This run uses the ASAP7 PDK with modified .lib files. The gates' delay, capacitance and power values were changed, so the results differ from those of the original ASAP7. The other PDK files (.lef, .gds, wire RC) are unchanged.

`config.mk`:
```
export PLATFORM = asap7
export DESIGN_NAME = fifo_read_ctrl
export DESIGN_NICKNAME = d
export VERILOG_FILES = /design/src/rtl/fifo_ctrl_pkg.sv /design/src/rtl/rd_skid_buf.sv /design/src/rtl/fifo_read_ctrl.sv
export SDC_FILE = /design/constraint.sdc
export NUM_CORES = 1
export LEC_CHECK = 0
export BUFFER_PORTS_ARGS = -buffer_cell BUFx2_ASAP7_75t_R
export CORE_MARGIN = 2.5
export CORE_UTILIZATION = 30
export CORNER = TC
export DETAILED_ROUTE_END_ITERATION = 8
export GPL_TIMING_DRIVEN = 0
export PLACE_DENSITY = 0.55
export SLEW_MARGIN = 5
export SYNTH_ARGS = -nofsm -noshare
export SYNTH_HDL_FRONTEND = slang
export SYNTH_HIERARCHICAL = 1
export SYNTH_MINIMUM_KEEP_SIZE = 0
export SYNTH_SLANG_ARGS = --single-unit
export TC_NLDM_LIB_FILES = /design/modified/asap7sc7p5t_AO_RVT_TT_nldm_211120.lib /design/modified/asap7sc7p5t_INVBUF_RVT_TT_nldm_220122.lib /design/modified/asap7sc7p5t_OA_RVT_TT_nldm_211120.lib /design/modified/asap7sc7p5t_SIMPLE_RVT_TT_nldm_211120.lib /design/modified/asap7sc7p5t_SEQ_RVT_TT_nldm_220123.lib
```
`constraint.sdc`:
```
# times in ps, capacitances in fF
create_clock -name clock -period 355 [get_ports clock]
set_clock_uncertainty 20 [all_clocks]
set_input_delay 35.5 -clock clock [delete_from_list [all_inputs] [get_ports clock]]
set_output_delay 35.5 -clock clock [all_outputs]
set_load 1 [all_outputs]
```
`src/rtl/fifo_ctrl_pkg.sv`:
```
// Shared state encoding and constants for the sample-FIFO read controller.
package fifo_ctrl_pkg;

  localparam logic [1:0] IDLE  = 2'd0;
  localparam logic [1:0] RUN   = 2'd1;
  localparam logic [1:0] DRAIN = 2'd2;

  localparam int UNDERRUN_W = 16;

  // Pointer width that stays legal for a single-entry buffer.
  function automatic int ptrWidth(input int depth);
    return (depth > 1) ? $clog2(depth) : 1;
  endfunction

endpackage

```
`src/rtl/rd_skid_buf.sv`:
```
// Register-based skid FIFO that absorbs the FIFO read latency; head entry is
// presented combinationally and stays put until popped.
module rd_skid_buf
  import fifo_ctrl_pkg::*;
#(
  parameter int WIDTH = 12,
  parameter int DEPTH = 4,
  parameter int CW    = $clog2(DEPTH + 1)
) (
  input  logic             clock,
  input  logic             reset_n,
  input  logic             i_push,
  input  logic [WIDTH-1:0] i_data,
  input  logic             i_pop,
  output logic [WIDTH-1:0] o_data,
  output logic             o_valid,
  output logic [CW-1:0]    o_count
);

  localparam int PW = ptrWidth(DEPTH);

  logic [WIDTH-1:0] r_mem [DEPTH];
  logic [PW-1:0]    r_rdPtr;
  logic [PW-1:0]    r_wrPtr;
  logic [CW-1:0]    r_count;
  logic             w_full;
  logic             w_doPush;
  logic             w_doPop;

  function automatic logic [PW-1:0] nextPtr(input logic [PW-1:0] p);
    return (p == PW'(DEPTH - 1)) ? '0 : p + 1'b1;
  endfunction

  assign w_full   = (r_count == CW'(DEPTH));
  assign w_doPop  = i_pop & (r_count != '0);
  assign w_doPush = i_push & (!w_full | w_doPop);

  always_ff @(posedge clock or negedge reset_n) begin
    if (!reset_n) begin
      for (int i = 0; i < DEPTH; i++) r_mem[i] <= '0;
      r_rdPtr <= '0;
      r_wrPtr <= '0;
      r_count <= '0;
    end else begin
      if (w_doPush) begin
        r_mem[r_wrPtr] <= i_data;
        r_wrPtr        <= nextPtr(r_wrPtr);
      end
      if (w_doPop) r_rdPtr <= nextPtr(r_rdPtr);
      if (w_doPush && !w_doPop)      r_count <= r_count + 1'b1;
      else if (w_doPop && !w_doPush) r_count <= r_count - 1'b1;
    end
  end

  assign o_data  = r_mem[r_rdPtr];
  assign o_valid = (r_count != '0);
  assign o_count = r_count;

endmodule

```
`src/rtl/fifo_read_ctrl.sv`:
```
// Credit-based dequeue scheduler for the sample FIFO with run/drain control.
// Optional underrun counter enabled by defining FIFO_RD_UNDERRUN_CNT_EN.
module fifo_read_ctrl
  import fifo_ctrl_pkg::*;
#(
  parameter int WIDTH      = 12,
  parameter int LATENCY    = 2,
  parameter int SKID_DEPTH = 4
) (
  input  logic                  clock,
  input  logic                  reset_n,
  input  logic                  enable,
  input  logic                  fifo_empty,
  output logic                  fifo_deq,
  input  logic [WIDTH-1:0]      fifo_data,
  input  logic                  fifo_valid,
  output logic [WIDTH-1:0]      m_data,
  output logic                  m_valid,
  input  logic                  m_ready,
  output logic                  busy,
  output logic                  protocol_err,
  output logic [UNDERRUN_W-1:0] underrun_count
);

  localparam int CW = $clog2(SKID_DEPTH + 1);
  localparam int SW = CW + 1;

  if (SKID_DEPTH < LATENCY + 1) begin : g_badDepth
    $error("fifo_read_ctrl: SKID_DEPTH must be at least LATENCY+1");
  end

  logic [1:0]    r_state;
  logic [1:0]    w_stateNext;
  logic [CW-1:0] r_inFlight;
  logic [CW-1:0] w_count;
  logic [SW-1:0] w_credits;
  logic          w_push;
  logic          w_pop;
  logic          r_protocolErr;

  // A read may only be issued if its data is guaranteed a free skid slot.
  assign w_credits = SW'(w_count) + SW'(r_inFlight);
  assign fifo_deq  = (r_state == RUN) & !fifo_empty & (w_credits < SW'(SKID_DEPTH));
  assign w_push    = fifo_valid & (r_inFlight != '0);
  assign w_pop     = m_valid & m_ready;
  assign busy      = (r_state != IDLE);

  always_comb begin
    w_stateNext = r_state;
    case (r_state)
      IDLE:    if (enable) w_stateNext = RUN;
      RUN:     if (!enable) w_stateNext = DRAIN;
      DRAIN: begin
        if (enable)                  w_stateNext = RUN;
        else if (r_inFlight == '0)   w_stateNext = IDLE;
      end
      default: w_stateNext = IDLE;
    endcase
  end

  always_ff @(posedge clock or negedge reset_n) begin
    if (!reset_n) begin
      r_state       <= IDLE;
      r_inFlight    <= '0;
      r_protocolErr <= 1'b0;
    end else begin
      r_state <= w_stateNext;
      if (fifo_deq && !w_push)      r_inFlight <= r_inFlight + 1'b1;
      else if (w_push && !fifo_deq) r_inFlight <= r_inFlight - 1'b1;
      if (fifo_valid && (r_inFlight == '0)) r_protocolErr <= 1'b1;
    end
  end

  assign protocol_err = r_protocolErr;

  rd_skid_buf #(
    .WIDTH (WIDTH),
    .DEPTH (SKID_DEPTH),
    .CW    (CW)
  ) u_skid (
    .clock   (clock),
    .reset_n (reset_n),
    .i_push  (w_push),
    .i_data  (fifo_data),
    .i_pop   (w_pop),
    .o_data  (m_data),
    .o_valid (m_valid),
    .o_count (w_count)
  );

`ifdef FIFO_RD_UNDERRUN_CNT_EN
  logic [UNDERRUN_W-1:0] r_underrun;

  // Consumer starved while running; saturates rather than wrapping.
  always_ff @(posedge clock or negedge reset_n) begin
    if (!reset_n) begin
      r_underrun <= '0;
    end else if ((r_state == RUN) && m_ready && !m_valid && (r_underrun != '1)) begin
      r_underrun <= r_underrun + 1'b1;
    end
  end

  assign underrun_count = r_underrun;
`else
  assign underrun_count = '0;
`endif

endmodule

```
`asap7_excerpts/config.mk`:
```
# Excerpt of asap7/config.mk
# The design's config.mk overrides what is set with ?=.
export DONT_USE_CELLS          = *x1p*_ASAP7* *xp*_ASAP7*
export DONT_USE_CELLS          += SDF* ICG*
export IO_PLACER_H             ?= M4
export IO_PLACER_V             ?= M5
export PLACE_DENSITY ?= 0.60
export MIN_ROUTING_LAYER       ?= M2
export MIN_CLK_ROUTING_LAYER   ?= M4
export MAX_ROUTING_LAYER       ?= M7
```
`asap7_excerpts/tech.lef`:
```
# Excerpt of asap7/lef/asap7_tech_1x_201209.lef
LAYER M2
  TYPE ROUTING ;
  DIRECTION HORIZONTAL ;
  WIDTH 0.018 ;
  PITCH 0.045 0.036 ;
END M2
LAYER M3
  TYPE ROUTING ;
  DIRECTION VERTICAL ;
  PITCH 0.036 ;
  WIDTH 0.018 ;
END M3
LAYER M4
  TYPE ROUTING ;
  DIRECTION HORIZONTAL ;
  PITCH 0.048 ;
  WIDTH 0.024 ;
END M4
LAYER M5
  TYPE ROUTING ;
  DIRECTION VERTICAL ;
  PITCH 0.048 ;
  WIDTH 0.024 ;
END M5
LAYER M6
  TYPE ROUTING ;
  DIRECTION HORIZONTAL ;
  PITCH 0.064 ;
  WIDTH 0.032 ;
END M6
LAYER M7
  TYPE ROUTING ;
  DIRECTION VERTICAL ;
  PITCH 0.064 ;
  WIDTH 0.032 ;
  TYPE ROUTING ;
  DIRECTION VERTICAL ;
END M7
# Excerpt of asap7/lef/asap7sc7p5t_28_R_1x_220121a.lef
SITE asap7sc7p5t
  CLASS CORE ;
  SIZE 0.054 BY 0.270 ;
END asap7sc7p5t
```
`asap7_excerpts/setRC.tcl`:
```
# Excerpt of asap7/setRC.tcl
# kohm/um and fF/um, for estimates until the routed wires are extracted.
set_layer_rc -layer M2 -resistance 4.62311E-02 -capacitance 1.84542E-01
set_layer_rc -layer M3 -resistance 3.63251E-02 -capacitance 1.53955E-01
set_layer_rc -layer M4 -resistance 2.03083E-02 -capacitance 1.89434E-01
set_layer_rc -layer M5 -resistance 1.93005E-02 -capacitance 1.71593E-01
set_layer_rc -layer M6 -resistance 1.18619E-02 -capacitance 1.76146E-01
set_layer_rc -layer M7 -resistance 1.25311E-02 -capacitance 1.47030E-01
set_wire_rc -signal -resistance 3.23151E-02 -capacitance 1.73323E-01
set_wire_rc -clock -resistance 5.13971E-02 -capacitance 1.44549E-01
```
`asap7_excerpts/modified/cells.lib`:
```
/* modified .lib (not the original values) */
/* An excerpt, not the whole library; the values are the modified ones that the flow read. It holds,
   for a selection of cell families, the type with the most instances after synthesis of run 1. Some
   cells of the worst setup path after layout of run 1 are included. Some of that path's arcs have
   their delay table, with only the index points near the path's slews and loads. Of an arc's
   conditions, only those that set its delay on the path are kept. The other tables are samples, cut
   to their first index points. All files have the units and conditions of the first. Other cells,
   attributes and tables are omitted. */
/* /design/modified/asap7sc7p5t_AO_RVT_TT_nldm_211120.lib (modified) */
library (asap7sc7p5t_AO_RVT_TT_nldm_211120) {
  delay_model : table_lookup;
  capacitive_load_unit (1,ff);
  leakage_power_unit : "1pW";
  time_unit : "1ps";
  voltage_unit : "1V";
  nom_voltage : 0.7;
  lu_table_template (delay_template_7x7_x1) {
    variable_1 : input_net_transition;
    variable_2 : total_output_net_capacitance;
  }
  cell (AO211x2_ASAP7_75t_R) {
    area : 0.23328;
    pin (Y) {
      direction : output;
      function : "(A1 * A2) + (B) + (C)";
      timing () {
        related_pin : "A2";
        timing_sense : positive_unate;
        timing_type : combinational;
        cell_fall (delay_template_7x7_x1) {
          index_1 ("20, 40");
          index_2 ("1.44, 2.88");
          values ( \
            "29.0755, 32.7442", \
            "32.8516, 36.5792" \
          );
        }
      }
    }
    pin (A1) {
      direction : input;
      capacitance : 0.606117;
    }
    pin (A2) {
      direction : input;
      capacitance : 0.571101;
    }
    pin (B) {
      direction : input;
      capacitance : 0.54949;
    }
    pin (C) {
      direction : input;
      capacitance : 0.576112;
    }
  }
  cell (AO21x1_ASAP7_75t_R) {
    area : 0.08748;
    leakage_power () {
      value : 196.559;
    }
    pin (Y) {
      direction : output;
      function : "(A1 * A2) + (B)";
    }
    pin (A1) {
      direction : input;
      capacitance : 0.372537;
    }
    pin (A2) {
      direction : input;
      capacitance : 0.381913;
    }
    pin (B) {
      direction : input;
      capacitance : 0.382394;
    }
  }
}
/* /design/modified/asap7sc7p5t_INVBUF_RVT_TT_nldm_220122.lib (modified) */
library (asap7sc7p5t_INVBUF_RVT_TT_nldm_211120) {
  lu_table_template (delay_template_7x7_x1) {
    variable_1 : input_net_transition;
    variable_2 : total_output_net_capacitance;
  }
  power_lut_template (power_template_7x7_x1) {
    variable_1 : input_transition_time;
    variable_2 : total_output_net_capacitance;
  }
  cell (BUFx2_ASAP7_75t_R) {
    area : 0.0729;
    leakage_power () {
      value : 145.976;
    }
    pin (Y) {
      direction : output;
      function : "A";
      internal_power () {
        related_pin : "A";
        rise_power (power_template_7x7_x1) {
          index_1 ("5, 10");
          index_2 ("1.44, 2.88");
          values ( \
            "0.318041, 0.33325", \
            "0.311371, 0.325317" \
          );
        }
      }
    }
    pin (A) {
      direction : input;
      capacitance : 0.411395;
    }
  }
  cell (BUFx3_ASAP7_75t_R) {
    area : 0.08748;
    pin (Y) {
      direction : output;
      function : "A";
      timing () {
        related_pin : "A";
        timing_sense : positive_unate;
        timing_type : combinational;
        cell_fall (delay_template_7x7_x1) {
          index_1 ("10, 20, 40");
          index_2 ("11.52, 23.04, 46.08");
          values ( \
            "22.9372, 32.3333, 50.8865", \
            "25.5123, 34.8997, 53.4334", \
            "30.4253, 39.7242, 58.2264" \
          );
        }
      }
    }
    pin (A) {
      direction : input;
      capacitance : 0.484784;
    }
  }
  cell (INVx1_ASAP7_75t_R) {
    area : 0.04374;
    leakage_power () {
      value : 42.4618;
    }
    pin (Y) {
      direction : output;
      function : "!A";
      timing () {
        related_pin : "A";
        timing_sense : negative_unate;
        timing_type : combinational;
        cell_rise (delay_template_7x7_x1) {
          index_1 ("5, 10, 20");
          index_2 ("0.72, 1.44, 2.88");
          values ( \
            "9.67001, 13.7777, 21.8057", \
            "12.1791, 16.2623, 24.2381", \
            "16.2305, 21.376, 29.6304" \
          );
        }
      }
    }
    pin (A) {
      direction : input;
      capacitance : 0.464946;
    }
  }
}
/* /design/modified/asap7sc7p5t_OA_RVT_TT_nldm_211120.lib (modified) */
library (asap7sc7p5t_OA_RVT_TT_nldm_211120) {
  lu_table_template (delay_template_7x7_x1) {
    variable_1 : input_net_transition;
    variable_2 : total_output_net_capacitance;
  }
  cell (OA21x2_ASAP7_75t_R) {
    area : 0.10206;
    leakage_power () {
      value : 147.592;
    }
    pin (Y) {
      direction : output;
      function : "(A1 * B) + (A2 * B)";
      timing () {
        related_pin : "B";
        timing_sense : positive_unate;
        timing_type : combinational;
        when : "(A1 * !A2)";
        cell_rise (delay_template_7x7_x1) {
          index_1 ("5, 10, 20");
          index_2 ("1.44, 2.88, 5.76");
          values ( \
            "26.5872, 31.074, 38.8566", \
            "27.9912, 32.4759, 40.2754", \
            "30.7835, 35.261, 43.0464" \
          );
        }
      }
    }
    pin (A1) {
      direction : input;
      capacitance : 0.54359;
    }
    pin (A2) {
      direction : input;
      capacitance : 0.573193;
    }
    pin (B) {
      direction : input;
      capacitance : 0.561201;
    }
  }
}
/* /design/modified/asap7sc7p5t_SIMPLE_RVT_TT_nldm_211120.lib (modified) */
library (asap7sc7p5t_SIMPLE_RVT_TT_nldm_211120) {
  lu_table_template (delay_template_7x7_x1) {
    variable_1 : input_net_transition;
    variable_2 : total_output_net_capacitance;
  }
  power_lut_template (power_template_7x7_x1) {
    variable_1 : input_transition_time;
    variable_2 : total_output_net_capacitance;
  }
  cell (AND2x2_ASAP7_75t_R) {
    area : 0.08748;
    leakage_power () {
      value : 161.769;
    }
    pin (Y) {
      direction : output;
      function : "(A * B)";
      timing () {
        related_pin : "A";
        timing_sense : positive_unate;
        timing_type : combinational;
        cell_rise (delay_template_7x7_x1) {
          index_1 ("10, 20, 40");
          index_2 ("1.44, 2.88");
          values ( \
            "22.3038, 26.1636", \
            "24.7981, 28.6513", \
            "28.8992, 32.8168" \
          );
        }
      }
    }
    pin (A) {
      direction : input;
      capacitance : 0.357661;
    }
    pin (B) {
      direction : input;
      capacitance : 0.389478;
    }
  }
  cell (NAND2x1_ASAP7_75t_R) {
    area : 0.08748;
    leakage_power () {
      value : 74.8131;
    }
    pin (Y) {
      direction : output;
      function : "(!A) + (!B)";
      timing () {
        related_pin : "B";
        timing_sense : negative_unate;
        timing_type : combinational;
        cell_rise (delay_template_7x7_x1) {
          index_1 ("5, 10, 20, 40");
          index_2 ("0.72, 1.44, 2.88");
          values ( \
            "7.40872, 10.1047, 15.2628", \
            "8.94256, 11.5884, 16.7572", \
            "11.7114, 14.7663, 19.9333", \
            "15.6428, 19.8108, 26.2999" \
          );
        }
      }
      internal_power () {
        related_pin : "B";
        rise_power (power_template_7x7_x1) {
          index_1 ("5, 10");
          index_2 ("0.72, 1.44, 2.88");
          values ( \
            "0.250125, 0.260074, 0.268133", \
            "0.240284, 0.24808, 0.257097" \
          );
        }
      }
    }
    pin (A) {
      direction : input;
      capacitance : 0.990183;
    }
    pin (B) {
      direction : input;
      capacitance : 0.990331;
    }
  }
  cell (NOR2x1_ASAP7_75t_R) {
    area : 0.08748;
    leakage_power () {
      value : 66.4709;
    }
    pin (Y) {
      direction : output;
      function : "(!A * !B)";
    }
    pin (A) {
      direction : input;
      capacitance : 0.821115;
    }
    pin (B) {
      direction : input;
      capacitance : 0.834088;
    }
  }
  cell (NOR2x2_ASAP7_75t_R) {
    area : 0.1458;
    pin (Y) {
      direction : output;
      function : "(!A * !B)";
      timing () {
        related_pin : "B";
        timing_sense : negative_unate;
        timing_type : combinational;
        cell_fall (delay_template_7x7_x1) {
          index_1 ("10, 20");
          index_2 ("2.88, 5.76, 11.52");
          values ( \
            "16.1651, 22.9356, 36.114", \
            "20.7736, 27.8231, 40.919" \
          );
        }
      }
    }
    pin (A) {
      direction : input;
      capacitance : 1.58325;
    }
    pin (B) {
      direction : input;
      capacitance : 1.68168;
    }
  }
  cell (OR2x2_ASAP7_75t_R) {
    area : 0.08748;
    leakage_power () {
      value : 243.301;
    }
    pin (Y) {
      direction : output;
      function : "(A) + (B)";
      timing () {
        related_pin : "A";
        timing_sense : positive_unate;
        timing_type : combinational;
        cell_rise (delay_template_7x7_x1) {
          index_1 ("5, 10, 20");
          index_2 ("1.44, 2.88");
          values ( \
            "24.2971, 28.7275", \
            "26.6139, 31.0652", \
            "31.0359, 35.4298" \
          );
        }
      }
    }
    pin (A) {
      direction : input;
      capacitance : 0.50165;
    }
    pin (B) {
      direction : input;
      capacitance : 0.515556;
    }
  }
  cell (TIEHIx1_ASAP7_75t_R) {
    area : 0.04374;
    leakage_power () {
      value : 1.10481;
    }
    pin (H) {
      direction : output;
      function : "1";
    }
  }
  cell (XNOR2x2_ASAP7_75t_R) {
    area : 0.16038;
    leakage_power () {
      value : 184.499;
    }
    pin (Y) {
      direction : output;
      function : "(A * B) + (!A * !B)";
      timing () {
        related_pin : "A";
        timing_sense : positive_unate;
        timing_type : combinational;
        when : "B";
        cell_rise (delay_template_7x7_x1) {
          index_1 ("5, 10");
          index_2 ("1.44, 2.88, 5.76");
          values ( \
            "16.5346, 19.3251, 24.1172", \
            "17.4064, 20.1965, 24.9896" \
          );
        }
      }
    }
    pin (A) {
      direction : input;
      capacitance : 0.700312;
    }
    pin (B) {
      direction : input;
      capacitance : 0.677051;
    }
  }
}
/* /design/modified/asap7sc7p5t_SEQ_RVT_TT_nldm_220123.lib (modified) */
library (asap7sc7p5t_SEQ_RVT_TT_nldm_220123) {
  lu_table_template (delay_template_7x7) {
    variable_1 : input_net_transition;
    variable_2 : total_output_net_capacitance;
  }
  power_lut_template (passive_power_template_7x1) {
    variable_1 : input_transition_time;
  }
  cell (DFFASRHQNx1_ASAP7_75t_R) {
    area : 0.37908;
    leakage_power () {
      value : 398.206;
    }
    pin (QN) {
      direction : output;
      function : "IQN";
      timing () {
        related_pin : "CLK";
        timing_sense : non_unate;
        timing_type : rising_edge;
        cell_fall (delay_template_7x7) {
          index_1 ("10, 20");
          index_2 ("0.72, 1.44, 2.88");
          values ( \
            "65.3736, 72.4281, 83.4239", \
            "69.4361, 76.4924, 87.4905" \
          );
        }
      }
    }
    pin (CLK) {
      direction : input;
      capacitance : 0.361061;
      internal_power () {
        when : "(!D * !RESETN * !SETN * !QN)";
        rise_power (passive_power_template_7x1) {
          index_1 ("5, 10");
          values ( \
            "0.365809, 0.361828" \
          );
        }
      }
    }
    pin (D) {
      direction : input;
      capacitance : 0.43811;
    }
    pin (RESETN) {
      direction : input;
      capacitance : 0.577036;
    }
    pin (SETN) {
      direction : input;
      capacitance : 0.841971;
    }
    ff (IQN,IQNN) {
      clear : "!SETN";
      clocked_on : "CLK";
      next_state : "!D";
      preset : "!RESETN";
    }
  }
}
```
Results with the modified .lib:
After elaboration in Yosys (flattened, before gate mapping)
Cells that the tools add are included.
{"block": "op_classes", "add_sub_neg": 7, "magnitude_cmp": 4, "n_eq_ne": 8, "muxes": 17, "bitwise": 9, "reduce_logical": 20}
{"cell": "bitwise mux 48 bit", "n": 1}
{"cell": "2-to-1 mux 12 bit", "n": 3}
{"cell": "binary-select mux 12 bit (select 2 bit)", "n": 1}
{"cell": "demux 12 bit (select 2 bit)", "n": 1}
{"cell": "2-to-1 mux 2 bit", "n": 6}
{"cell": "2-to-1 mux 3 bit", "n": 4}
{"cell": "adder 3 x 1 -> 3 bit, second input constant", "n": 2}
{"cell": "AND 1 bit", "n": 6}
{"cell": "== test 2 bit, second input constant", "n": 3}
{"cell": "greater-or-equal comparator 3 bit, second input constant", "n": 2}
{"cell": "logical AND 1 bit", "n": 6}
{"cell": "logical NOT 1 bit", "n": 6}
{"cell": "NOT 2 -> 3 bit", "n": 2}
{"cell": "one-hot mux 2 bit (3 select lines)", "n": 1}
{"cell": "nonzero test 2 bit", "n": 3}
{"cell": "nonzero test 3 bit", "n": 2}
{"cell": "subtractor 3 x 1 -> 3 bit, second input constant", "n": 2}
{"cell": "adder 2 x 1 -> 2 bit, second input constant", "n": 2}
{"cell": "adder 3 x 3 -> 4 bit", "n": 1}
{"cell": "less-than comparator 4 x 3 -> 1 bit, second input constant", "n": 1}
{"cell": "!= test 2 bit, second input constant", "n": 2}
{"cell": "== test 3 bit, second input constant", "n": 1}
{"cell": "logical NOT 3 bit", "n": 1}
{"cell": "less-than comparator 3 x 1 -> 1 bit, second input constant", "n": 1}
{"cell": "other kinds (5)", "n": 5}
{"block": "totals", "ff_bits": 61, "in_bits": 18, "elab_cells": 75}

Longest topological paths before layout
Gate-level depths: netlist of run 1.
{"block": "depth", "word_depth": 9, "ltp_mapped": 10, "mapped_depth_nobuf": 7}

Cells and area by module
Netlist of run 1, hierarchy kept.
{"module": "rd_skid_buf", "n_inst": 1, "cells_per_inst": 316, "area_per_inst_um2": 45.067}
{"module": "fifo_read_ctrl", "n_inst": 1, "cells_per_inst": 57, "area_per_inst_um2": 6.678}

Least setup slack after synthesis of run 1
No wires, ideal clock.
{"block": "synth_path", "path_kind": "register -> register", "startpoint": "register u_skid.r_count[1], in the netlist u_skid/o_count[1]", "endpoint": "register u_skid/r_mem[15] (netlist bit)", "setup_time_ps": 23.0, "arrival_ps": 303.1, "required_time_ps": 312.0, "setup_slack_ps": 8.9, "stages_incl_launch_ff": 11, "n_path_buf": 3, "cell_sequence": "DFFASRHQNx1 AND2x2 NAND2x1 AND2x2 BUFx3 NOR2x2 AO211x2 BUFx2 BUFx2 NAND2x1 OA21x2"}
{"block": "synth_between", "elab_chain_len": 5, "elab_cells_between_ends": 7, "cone_classes": "eq/ne (1); bitwise (4); reduce/logical (2)"}
{"item": "start, declared", "line": "rd_skid_buf.sv:25", "source": "logic [CW-1:0] r_count;"}
{"item": "start signal, assigned", "line": "rd_skid_buf.sv:50", "source": "if (w_doPush && !w_doPop) r_count <= r_count + 1'b1;"}
{"item": "start signal, assigned", "line": "rd_skid_buf.sv:51", "source": "else if (w_doPop && !w_doPush) r_count <= r_count - 1'b1;"}
{"item": "nonzero test 3 bit", "line": "rd_skid_buf.sv:56", "source": "assign o_valid = (r_count != '0);"}
{"item": "via m_valid", "line": "fifo_read_ctrl.sv:18", "source": "output logic m_valid,"}
{"item": "AND 1 bit", "line": "fifo_read_ctrl.sv:45", "source": "assign w_pop = m_valid & m_ready;"}
{"item": "via w_pop", "line": "fifo_read_ctrl.sv:38", "source": "logic w_pop;"}
{"item": "AND 1 bit", "line": "rd_skid_buf.sv:35", "source": "assign w_doPop = i_pop & (r_count != '0);"}
{"item": "bitwise OR 1 bit", "line": "rd_skid_buf.sv:36", "source": "assign w_doPush = i_push & (!w_full | w_doPop);"}
{"item": "AND 1 bit", "line": "rd_skid_buf.sv:36"}
{"item": "end signal, assigned by index", "line": "rd_skid_buf.sv:46", "source": "r_mem[r_wrPtr] <= i_data;"}
{"item": "end, declared", "line": "rd_skid_buf.sv:22", "source": "logic [WIDTH-1:0] r_mem [DEPTH];"}
The timed path passes the listed nets, and every way through them passes these cells.
A chain may end at the register's enable or synchronous reset.

Worst setup path in the final report of run 1
{"block": "layout_path", "startpoint": "register u_skid.r_count[1], in the netlist u_skid/o_count[1]", "endpoint": "register u_skid/r_mem[9] (netlist bit)"}
{"block": "layout_between", "elab_chain_len": 5, "elab_cells_between_ends": 7, "cone_classes": "eq/ne (1); bitwise (4); reduce/logical (2)"}
{"item": "nonzero test 3 bit", "line": "rd_skid_buf.sv:56"}
{"item": "AND 1 bit", "line": "fifo_read_ctrl.sv:45"}
{"item": "via w_pop", "line": "fifo_read_ctrl.sv:38"}
{"item": "AND 1 bit", "line": "rd_skid_buf.sv:35"}
{"item": "bitwise OR 1 bit", "line": "rd_skid_buf.sv:36"}
{"item": "AND 1 bit", "line": "rd_skid_buf.sv:36"}
The timed path passes the listed nets, and every way through them passes these cells.

The excerpt's cells in the synthesized netlist of run 1
{"lib_cell": "BUFx2", "n": 62, "area_um2": 4.520}
{"lib_cell": "DFFASRHQNx1", "n": 61, "area_um2": 23.124}
{"lib_cell": "NAND2x1", "n": 52, "area_um2": 4.549}
{"lib_cell": "OA21x2", "n": 39, "area_um2": 3.980}
{"lib_cell": "AO21x1", "n": 30, "area_um2": 2.624}
{"lib_cell": "INVx1", "n": 23, "area_um2": 1.006}
{"lib_cell": "OR2x2", "n": 14, "area_um2": 1.225}
{"lib_cell": "XNOR2x2", "n": 7, "area_um2": 1.123}
{"lib_cell": "AND2x2", "n": 5, "area_um2": 0.437}
{"lib_cell": "BUFx3", "n": 5, "area_um2": 0.437}
{"lib_cell": "AO211x2", "n": 2, "area_um2": 0.467}
{"lib_cell": "NOR2x1", "n": 2, "area_um2": 0.175}
{"lib_cell": "TIEHIx1", "n": 2, "area_um2": 0.087}
{"lib_cell": "NOR2x2", "n": 1, "area_um2": 0.146}
{"lib_cell": "other types (19)", "n": 68, "area_um2": 7.844}
{"lib_cell": "all cells", "n": 373, "area_um2": 51.744}

Slew, load and delay along the final worst setup path of run 1
Extracted parasitics: loads include the wires, and delays are computed at the effective capacitance, not at the whole load.
{"block": "layout_path_start", "path_kind": "register -> register", "launch_clock_arrival_ps": 41.9}
{"lib_cell": "DFFASRHQNx1", "pins": "CLK->QN", "edge_in_out": "rise->fall", "wire_delay_in_ps": 0.0, "input_slew_ps": 13.4, "load_cap_fF": 1.79, "arc_delay_ps": 76.4, "t_out_ps": 118.3}
{"lib_cell": "AND2x4", "pins": "A->Y", "edge_in_out": "fall->fall", "wire_delay_in_ps": 0.2, "input_slew_ps": 37.1, "load_cap_fF": 2.01, "arc_delay_ps": 31.6, "t_out_ps": 150.0}
{"lib_cell": "NAND2x1", "pins": "B->Y", "edge_in_out": "fall->rise", "wire_delay_in_ps": 0.1, "input_slew_ps": 9.6, "load_cap_fF": 2.41, "arc_delay_ps": 14.9, "t_out_ps": 165.0}
{"lib_cell": "AND2x2", "pins": "A->Y", "edge_in_out": "rise->rise", "wire_delay_in_ps": 0.2, "input_slew_ps": 25.0, "load_cap_fF": 0.54, "arc_delay_ps": 23.4, "t_out_ps": 188.6}
{"lib_cell": "BUFx3", "pins": "A->Y", "edge_in_out": "rise->rise", "wire_delay_in_ps": 0.0, "input_slew_ps": 8.7, "load_cap_fF": 5.80, "arc_delay_ps": 16.9, "t_out_ps": 205.6}
{"lib_cell": "NOR2x2", "pins": "B->Y", "edge_in_out": "rise->fall", "wire_delay_in_ps": 0.5, "input_slew_ps": 16.3, "load_cap_fF": 2.90, "arc_delay_ps": 19.0, "t_out_ps": 225.0}
{"lib_cell": "AO211x2", "pins": "A2->Y", "edge_in_out": "fall->fall", "wire_delay_in_ps": 0.3, "input_slew_ps": 22.8, "load_cap_fF": 0.49, "arc_delay_ps": 27.2, "t_out_ps": 252.5}
{"lib_cell": "BUFx2", "pins": "A->Y", "edge_in_out": "fall->fall", "wire_delay_in_ps": 0.0, "input_slew_ps": 7.9, "load_cap_fF": 7.20, "arc_delay_ps": 21.1, "t_out_ps": 273.7}
{"lib_cell": "BUFx3", "pins": "A->Y", "edge_in_out": "fall->fall", "wire_delay_in_ps": 2.3, "input_slew_ps": 24.2, "load_cap_fF": 12.84, "arc_delay_ps": 25.9, "t_out_ps": 301.9}
{"lib_cell": "NAND2x1", "pins": "B->Y", "edge_in_out": "fall->rise", "wire_delay_in_ps": 3.2, "input_slew_ps": 28.8, "load_cap_fF": 0.64, "arc_delay_ps": 13.1, "t_out_ps": 318.2}
{"lib_cell": "OA21x2", "pins": "B->Y", "edge_in_out": "rise->rise", "wire_delay_in_ps": 0.0, "input_slew_ps": 17.2, "load_cap_fF": 0.77, "arc_delay_ps": 27.9, "t_out_ps": 346.1}
{"block": "layout_capture", "arrival_ps": 346.2, "required_time_ps": 355.3, "setup_slack_ps": 9.1}

Results with the modified .lib:
==> results of run 1 <==
## through the flow
stage	TNS, ps	total power (uW)	cells
2_1_floorplan	0	1280	447
3_3_place_gp	-402	1440	574
3_5_place_dp	-630	1440	574
4_1_cts	0	1660	610
5_1_grt	0	1730	614
6_report	0	1670	614
## cell type report
class                           instances  area [sq um]
Inverter                               26          1.30
Tie cell                               77          3.37
Timing Repair Buffer                   57          4.24
Sequential cell                        61          23.1
Multi-Input combinational cell        215          22.0
Buffer                                 68          5.25
Fill cell                             867           102
Tap cell                               94          2.74
Clock buffer                           16          1.65
## placed cells by master, fill, tap and decap left out, types with 14 or more instances in the layout
cell	count
BUFx2	115
DFFASRHQNx1	61
TIEHIx1	61
NAND2x1	52
OA21x2	39
AO21x1	30
INVx1	22
TIELOx1	16
OR2x2	14
AOI21x1	14
## report_power, final
group | total, uW | leakage, uW | internal [uW] | switching, uW
Combinational | 932 | 0.0324 | 642 | 290
Sequential | 533 | 0.0155 | 467 | 65.6
Clock | 203 | 0.00206 | 144 | 59.3
## sequential cells by signal, summed over array words and instances, names as in the netlist
signal / flops
u_skid/r_mem: 48
r_inFlight: 3
u_skid/o_count: 3
r_state: 2
u_skid/r_rdPtr: 2
u_skid/r_wrPtr: 2
protocol_err: 1
## repair_timing
action	CTS	global route
endpoints found under the setup margin	45	27
setup buffers	3	3
cloned	0	0
endpoints found under the hold margin	100	5
gates resized for setup	0	4
pin swaps	1	1
hold buffers	17	1
## critical path, delay by kind of cell, from the launching register on
kind                   cells  cell delay [ps]
DFF                        1               76
buffers and inverters      3               64
AOI/OAI and AO/OA          2               55
and+or+nand+nor            5              102
## synthesized netlist by cell type (all sizes together) (5+ instances only)
cell       instances
INV               26
AO21              31
XNOR2              7
DFFASRHQN         61
OA21              39
OAI21             12
OR3                7
AOI21             14
BUF               68
AND2               5
OA211             13
OR2               15
AND3               5
NAND2             52
## worst min path at each step
stage	start	cells past startpoint	slack, ps	end
4_1_cts	reset_n	2	2	u_skid/r_mem[16]
3_5_place_dp	enable	2	28	r_state[1]
3_3_place_gp	enable	2	27	r_state[1]
6_report	reset_n	3	4	u_skid/r_mem[17]
2_1_floorplan	reset_n	0	-10	protocol_err
5_1_grt	reset_n	3	7	u_skid/r_mem[17]
## kinds of logic (layout without fill, tap and decap cells)
kind of cell	count (synthesis)	in the layout
buf+inv	94	167
xor+xnor	8	8
other cells	3	77
compound gates	116	116
simple gates	91	91
flops	61	61
## layer usage
metal | part of all wire (%) | global-route usage [%] | vias to the layer above
M1 | - | - | 1388
M2 | 41 | 9.81 | 2024
M3 | 48 | 8.59 | 172
M4 | 8.4 | 1.73 | 42
M5 | 3.2 | 1.42 | 0
M6 | 0 | 0 | 0
M7 | 0 | 0 | -
==> impl_metrics.tcl, run 1 <==
set metrics [dict create \
    outcome "finished, final reports clean" \
    ctsHtreeMaxLevel 3 \
    worstSetupEndpointType "flop" \
    dpl_cell_area_sq_um 60.1 \
    dp_hpwl_um 820 \
    cts.clk_slew.worst_paths_ps 13 \
    r2r-start "u_skid/o_count[1]" \
    ir_drop_mv 4.72 \
    drcViolationCount 0 \
    clockRootBuffer "BUFx4" \
    grt_overflow_total 0 \
    hp-class "input port to async pin" \
    slowest_delay_ps 76 \
    cp.required_ps 355 \
    via_per_inst 5.91 \
    max_slew.worst_pin.slew_ps 186 \
    period_minus_slack_ps 346 \
    cp_slowest_cell "DFFASRHQNx1" \
    dr_total_vias 3626 \
    period_share_pct 97.4 \
    cp_max_fo 10 \
    setup_violations 0 \
    fin_nets 533 \
    synth-compound-area-share_pct 24.1 \
    tritoncts "done" \
    syn-cell-area_sq_um 51.7 \
    p_leak_uw 0.0500 \
    fmax_mhz 2890 \
    cts_buffer_depth 2 \
    cts_buffers 9 \
    area_growth_pct 23.1 \
    fin_hold_ws_ps 3.61 \
    grt_max_degree 62 \
    synth_comb_area_leader "compound AO/OA/AOI/OAI gates" \
    initial_core_util_pct 31.2 \
    rsz0062_at_grt "false" \
    synth_cell_types 33 \
    drt_iter0_drc 67 \
    firstDrtPassIters 2 \
    r2r_cells 10 \
    m4_length_um 98 \
    ys_async_sr_fraction_pct 100 \
    top_level_ports 50 \
    utilization_pct 38.4 \
    synthFlopType "DFFASRHQNx1" \
    num_rows 47 \
    wl_mm 1.17 \
    ant_nets 0 \
    startpoint "u_skid/o_count[1]" \
    synth_cells 373 \
    dieHeight_um 18.1 \
    fp.dieW_um 18.1 \
    power_density_nw_per_um2 26200 \
    die_area_sq_um 329 \
    critPathKind "flop to flop" \
    worstPathArrival_ps 346 \
    hold_viol_final 0 \
    synth_warnings 33 \
    portBuffers 33 \
    rrSetupSlack_ps 9 \
    numClockSinks 61 \
    synthSimpleGateAreaFrac_pct 15.9 \
    r2r-end "u_skid/r_mem[9]" \
    synth_seq_cells 61 \
    worstSetupStartpointType "flop" \
    post-place-ws_ps -20.1 \
    synthAdderAreaFrac_pct 0 \
    grtUsageTotal_pct 4.42 \
    drv_cap 0 \
    critPathCapture "u_skid/r_mem[9]" \
    synth-xor-area-share_pct 2.48 \
    wl_m3_um 558 \
    yosys.area.top_type_share_pct 44.7 \
    avgRoutedWirePerCell_um 1.91 \
    maxSlewHeadroom_pct 41.8 \
    cp_cell_sequence "AND2x4 > NAND2x1 > AND2x2 > BUFx3 > NOR2x2 > AO211x2 > BUFx2 > BUFx3 > NAND2x1 > OA21x2" \
    wl_m2_um 478 \
    grt_pass1_vias 3322 \
    slew_viol_final 0 \
    core_sq_um 166 \
    synth_area_leaders "DFFASRHQNx1, NAND2x1, BUFx2, OA21x2, AO21x1" \
    setup_slack_ps 9.07 \
    avgSynthCellArea_sq_um 0.139 \
    grt_pass1_wl_mm 1.81 \
    antenna_cells 0 \
    globalplace.congestion 0.539 \
    yosys.area.top_type "DFFASRHQNx1" \
    drive_gt1_share_pct 44.2 \
    final_cell_area_sq_um 63.7 \
    clock_latency_ps 42 \
    yosysSeqAreaShare_pct 44.7 \
]
No activity file was read; power rests on OpenSTA's default activity.
==> run 2: changes to the inputs <==
--- a/config.mk
+++ b/config.mk
@@ -10,7 +10,7 @@
 export CORE_UTILIZATION = 30
 export CORNER = TC
 export DETAILED_ROUTE_END_ITERATION = 8
-export GPL_TIMING_DRIVEN = 0
+export GPL_TIMING_DRIVEN = 1
 export PLACE_DENSITY = 0.55
 export SLEW_MARGIN = 5
 export SYNTH_ARGS = -nofsm -noshare
Results with the modified .lib:
==> impl_metrics.tcl, run 2 (synthesized netlist as in run 1, its figures left out) <==
set metrics [dict create \
    p_leak_uw 0.0444 \
    ir_drop_mv 3.99 \
    largest_reg_flops 48 \
    dp_hpwl_um 746 \
    die_area_sq_um 329 \
    violations "hold timing" \
    worstPathArrival_ps 276 \
    period_share_pct 93.3 \
    outcome "finished, violations left" \
    p_comb_share_pct 51.0 \
    avgRoutedWirePerCell_um 1.92 \
    antenna_cells 0 \
    maxSlewHeadroom_pct 47.0 \
    postCtsSetupRepairBufs 0 \
    rrSetupSlack_ps 24 \
    grt_overflow_total 0 \
    rsz0062_at_grt "false" \
    ctsHtreeMaxLevel 3 \
    num_rows 47 \
    startpoint "r_state[1]" \
    fp.dieW_um 18.1 \
    core_sq_um 166 \
    fmax_mhz 3020 \
    slowest_delay_ps 88 \
    numClockSinks 61 \
    cp_max_fo 4 \
    grt_pass1_vias 3133 \
    final_cell_area_sq_um 59.5 \
    wl_mm 1.07 \
    seq_area_sq_um 23.1 \
    tritoncts "done" \
    fin_nets 475 \
    firstDrtPassIters 4 \
    m4_length_um 109 \
    worstSetupStartpointType "flop" \
    fin_tns_setup_ps 0 \
    area_growth_pct 14.9 \
    r2r_cells 8 \
    cp_cell_sequence "INVx3 > OR5x1 > AO21x2 > INVx1 > BUFx2" \
    wl_m2_um 420 \
    dr_total_vias 3362 \
    cts_buffer_depth 2 \
    period_minus_slack_ps 331 \
    grt_max_degree 62 \
    p_sw_uw 392 \
    r2r-start "u_skid/o_count[1]" \
    max_slew.worst_pin.slew_ps 169 \
    cts_buffers 9 \
    drcViolationCount 0 \
    critPathKind "flop to output pin" \
    regMostFlops "u_skid/r_mem" \
    initial_core_util_pct 31.2 \
    fin_hold_ws_ps -1.77 \
    cp_slowest_cell "DFFASRHQNx1" \
    p_seq_share_pct 35.4 \
    power_density_nw_per_um2 25400 \
    ant_nets 0 \
    hp-class "input port to async pin" \
    globalplace.congestion 0.515 \
    critPathCapture "fifo_deq" \
    utilization_pct 35.9 \
    switching_share_pct 26.0 \
    via_per_inst 6.05 \
    drive_gt1_share_pct 37.2 \
    dpl_cell_area_sq_um 56.5 \
    dieHeight_um 18.1 \
    final_cells 556 \
    p_clk_share_pct 13.6 \
    wl_m3_um 503 \
    nFillCells 838 \
    dp.cells 523 \
    slew_viol_final 0 \
    grt_pass1_wl_mm 1.67 \
    clockRootBuffer "BUFx4" \
    r2r-end "u_skid/r_mem[42]" \
    cts.clk_slew.worst_paths_ps 14 \
    setup_violations 0 \
    clock_latency_ps 42 \
    multi_input_area_sq_um 22.0 \
    final_cell_mix "DFFASRHQNx1, TIEHIx1, NAND2x1, BUFx2, OA21x2" \
    grtUsageTotal_pct 4.05 \
    p_int_uw 1120 \
    hold_viol_final 6 \
    worstSetupEndpointType "output pin" \
    top_level_ports 50 \
    drt_iter0_drc 76 \
    drv_cap 0 \
    cp.required_ps 300 \
    portBuffers 33 \
]
==> run 2: worst min path at each step <==
stage | startpoint | end
2_1_floorplan | reset_n | protocol_err
4_1_cts | enable | r_state[1]
3_3_place_gp | enable | r_state[1]
6_report | reset_n | u_skid/r_mem[16]
3_5_place_dp | enable | r_state[1]
5_1_grt | enable | r_state[1]
==> run 2: power groups by stage <==
stage	clock (uW)	sequential (uW)	combinational [uW]
final	205	535	769
after global routing	214	541	808
after CTS	207	535	778
after detailed placement	0	541	770
after global placement	0	540	765
after floorplan	0	533	750
==> run 2: timing repair <==
action | 4_1_cts | 5_1_grt
resized for setup | 0 | 1
endpoints found under the hold margin | 113 | 0
hold buffers | 17 | 0
setup endpoints to repair | 0 | 5
==> run 2: layout make-up <==
class | count | share of cell area [%]
multi-input combinational | 215 | 37.0
tie | 77 | 5.66
clock buffer | 14 | 2.62
timing repair buffer | 67 | 8.83
inverter | 26 | 2.18
tap | 94 | 4.61
clock inverter | 2 | 0.245
sequential | 61 | 38.9
==> run 2: per-layer routing <==
| metal | track usage [%] | up-vias | part of all wire (%) |
|---|---|---|---|
| M6 | 0 | 0 | 0 |
| M3 | 7.72 | 181 | 47 |
| M4 | 2.49 | 37 | 10 |
| M1 | - | 1272 | - |
| M5 | 1.01 | 0 | 3.2 |
| M7 | 0 | - | 0 |
| M2 | 8.61 | 1872 | 39 |
==> run 2: critical path: cells and delay by family (launching register included) <==
family | cells | cell delay, ps
AO/OA/AOI/OAI | 1 | 35
AND/OR/NAND/NOR | 1 | 65
buffers and inverters | 3 | 45
flip-flops | 1 | 88
==> run 2: through the flow <==
step	worst slack [ps]	total power [uW]
detailed placement	26.6	1310
global route	10.7	1560
finish	23.6	1510
floorplan	8.89	1280
global placement	35.2	1310
CTS	7.15	1520
==> run 3: changes to the inputs <==
--- a/config.mk
+++ b/config.mk
@@ -5,6 +5,7 @@
 export SDC_FILE = /design/constraint.sdc
 export NUM_CORES = 1
 export LEC_CHECK = 0
+export ABC_AREA = 1
 export BUFFER_PORTS_ARGS = -buffer_cell BUFx2_ASAP7_75t_R
 export CORE_MARGIN = 2.5
 export CORE_UTILIZATION = 30
Results with the modified .lib:
==> impl_metrics.tcl, run 3 <==
set metrics [dict create \
    outcome "finished, final reports clean" \
    initial_core_util_pct 31.2 \
    yosys.area.top_type_share_pct 41.2 \
    tritoncts "done" \
    ys_async_sr_fraction_pct 100 \
    m4_length_um 114 \
    hp-class "input port to flop" \
    syn-cell-area_sq_um 56.2 \
    worstPathArrival_ps 334 \
    wl_mm 1.22 \
    critical-path-top-delay-family "buffers and inverters" \
    largest_reg_flops 48 \
    rsz0062_at_grt "false" \
    area_growth_pct 17.1 \
    drt_iter0_drc 70 \
    ir_drop_mv 4.46 \
    fp.dieW_um 18.7 \
    drive_gt1_share_pct 23.2 \
    critPathKind "flop to flop" \
    grt_overflow_total 0 \
    fmax_mhz 3010 \
    clock_latency_ps 43 \
    cp_max_fo 29 \
    wl_m2_um 511 \
    yosysSeqAreaShare_pct 41.2 \
    cts.clk_slew.worst_paths_ps 15 \
    cts_buffer_depth 2 \
    cts_buffers 9 \
    fin_nets 543 \
    worstSetupStartpointType "flop" \
    p_leak_uw 0.0442 \
    drcViolationCount 0 \
    wl_m3_um 562 \
    synth_area_leaders "DFFASRHQNx1, NAND2x1, AO21x1, NAND3x1, OAI21x1" \
    slowest_delay_ps 72 \
    synth_common_cells "NAND2x1, AO21x1, DFFASRHQNx1" \
    yosys.area.top_type "DFFASRHQNx1" \
    portBuffers 33 \
    highest_layer "M5" \
    yosysMostFrequentCell "NAND2x1" \
    dieHeight_um 18.7 \
    period_share_pct 93.5 \
    maxSlewHeadroom_pct 40.8 \
    avgRoutedWirePerCell_um 1.94 \
    cp.required_ps 357 \
    max_slew.worst_pin.slew_ps 189 \
    core_sq_um 180 \
    synth_seq_cells 61 \
    slew_viol_final 0 \
    synth_cells 406 \
    layout_commonest_cell "NAND2x1" \
    synth_warnings 33 \
    antenna_cells 0 \
    power_uw 1510 \
    top_level_ports 50 \
    setup_violations 0 \
    regMostFlops "u_skid/r_mem" \
    numClockSinks 61 \
    dr_total_vias 3814 \
    grt_pass1_wl_mm 1.87 \
    grt_max_degree 62 \
    fin_tns_setup_ps 0 \
    dpl_cell_area_sq_um 62.6 \
    dp.cells 589 \
    dp_hpwl_um 832 \
    globalplace.congestion 0.515 \
    die_area_sq_um 349 \
    grt_pass1_vias 3489 \
    hold_viol_final 0 \
    firstDrtPassIters 4 \
    cp_num_buf_inv 4 \
    synthFlopType "DFFASRHQNx1" \
    ant_nets 0 \
    ctsHtreeMaxLevel 3 \
    final_cell_area_sq_um 65.8 \
    via_per_inst 6.07 \
    cp_slowest_cell "DFFASRHQNx1" \
    synth_cell_types 29 \
    grtUsageTotal_pct 4.24 \
    final_cells 628 \
    avgSynthCellArea_sq_um 0.138 \
    worstSetupEndpointType "flop" \
    cp_cell_sequence "AND2x4 > NAND2x2 > NAND2x2 > INVx1 > INVx2 > AOI21x1 > BUFx6f > NAND3x1 > BUFx3 > NAND2x1 > NAND2x1" \
    drv_cap 0 \
    clockRootBuffer "BUFx4" \
    num_rows 49 \
    power_density_nw_per_um2 22900 \
    final_cell_mix "NAND2x1, AO21x1, DFFASRHQNx1, TIEHIx1, BUFx2" \
    period_minus_slack_ps 332 \
]
==> run 3: per-stage QoR <==
stage	util, %	hold slack (ps)	worst slack (ps)
2_1_floorplan	-	-10.1	16.5
4_1_cts	36.4	0.455	11.4
3_3_place_gp	34.8	21.2	19.1
6_report	36.5	2.98	22.9
5_1_grt	36.5	0.845	4.66
3_5_place_dp	34.8	21.5	14.0
==> run 3: what timing repair did <==
item / 4_1_cts / 5_1_grt
setup buffers: 0 / 2
hold buffers: 19 / 2
setup endpoints to repair: 0 / 13
endpoints found under the hold margin: 89 / 4
gates resized for setup: 0 / 0
==> run 3: final cells by class <==
cell class,count,area [sq um]
Multi-Input combinational cell,246,26.6
Clock inverter,3,0.248
Inverter,57,2.64
Clock buffer,13,1.25
Fill cell,925,114
Tap cell,98,2.86
Timing Repair Buffer,73,5.66
Sequential cell,61,23.1
Tie cell,77,3.37
==> run 3: worst min-delay path, cell delays in order <==
cell	delay, ps
BUFx2	11
BUFx2	15
NAND3x1	14
NAND2x1	7
==> run 3: cell families (layout without fill, tap and decap cells) <==
kind of cell	after synthesis	count (layout)	share of synthesized area (%)
DFF	61	61	41.2
xor gates and xnor gates	9	9	2.62
other	3	77	0.234
buffers and inverters	96	146	11.2
AOI/OAI and AO/OA	110	110	19.7
and+or+nand+nor	127	127	25.1
==> run 3: metal layers <==
metal	GRT usage, %	vias up
M7	0	-
M6	0	0
M5	1.08	0
M4	1.75	35
M3	7.86	198
M2	10.1	2152
M1	-	1429
==> run 3: worst paths after layout <==
| path | from | depth (start not counted) | to | slack, ps |
|---|---|---|---|---|
| min | fifo_data[2] | 4 | u_skid/r_mem[26] | 3 |
| min in group asynchronous | reset_n | 3 | u_skid/r_mem[27] | 8 |
| max in group asynchronous | reset_n | 4 | u_skid/r_mem[31] | 235 |
| max | r_inFlight[1] | 11 | u_skid/r_mem[45] | 23 |
| max reg2reg | r_inFlight[1] | 11 | u_skid/r_mem[45] | 23 |
| min reg2reg | r_inFlight[0] | 2 | r_inFlight[0] | 56 |
==> run 3: report_power, final <==
group          switching [uW]  total [uW]  internal (uW)
Clock                    64.4         178            114
Sequential               47.2         508            461
Combinational             375         823            447
Total                     487        1510           1020
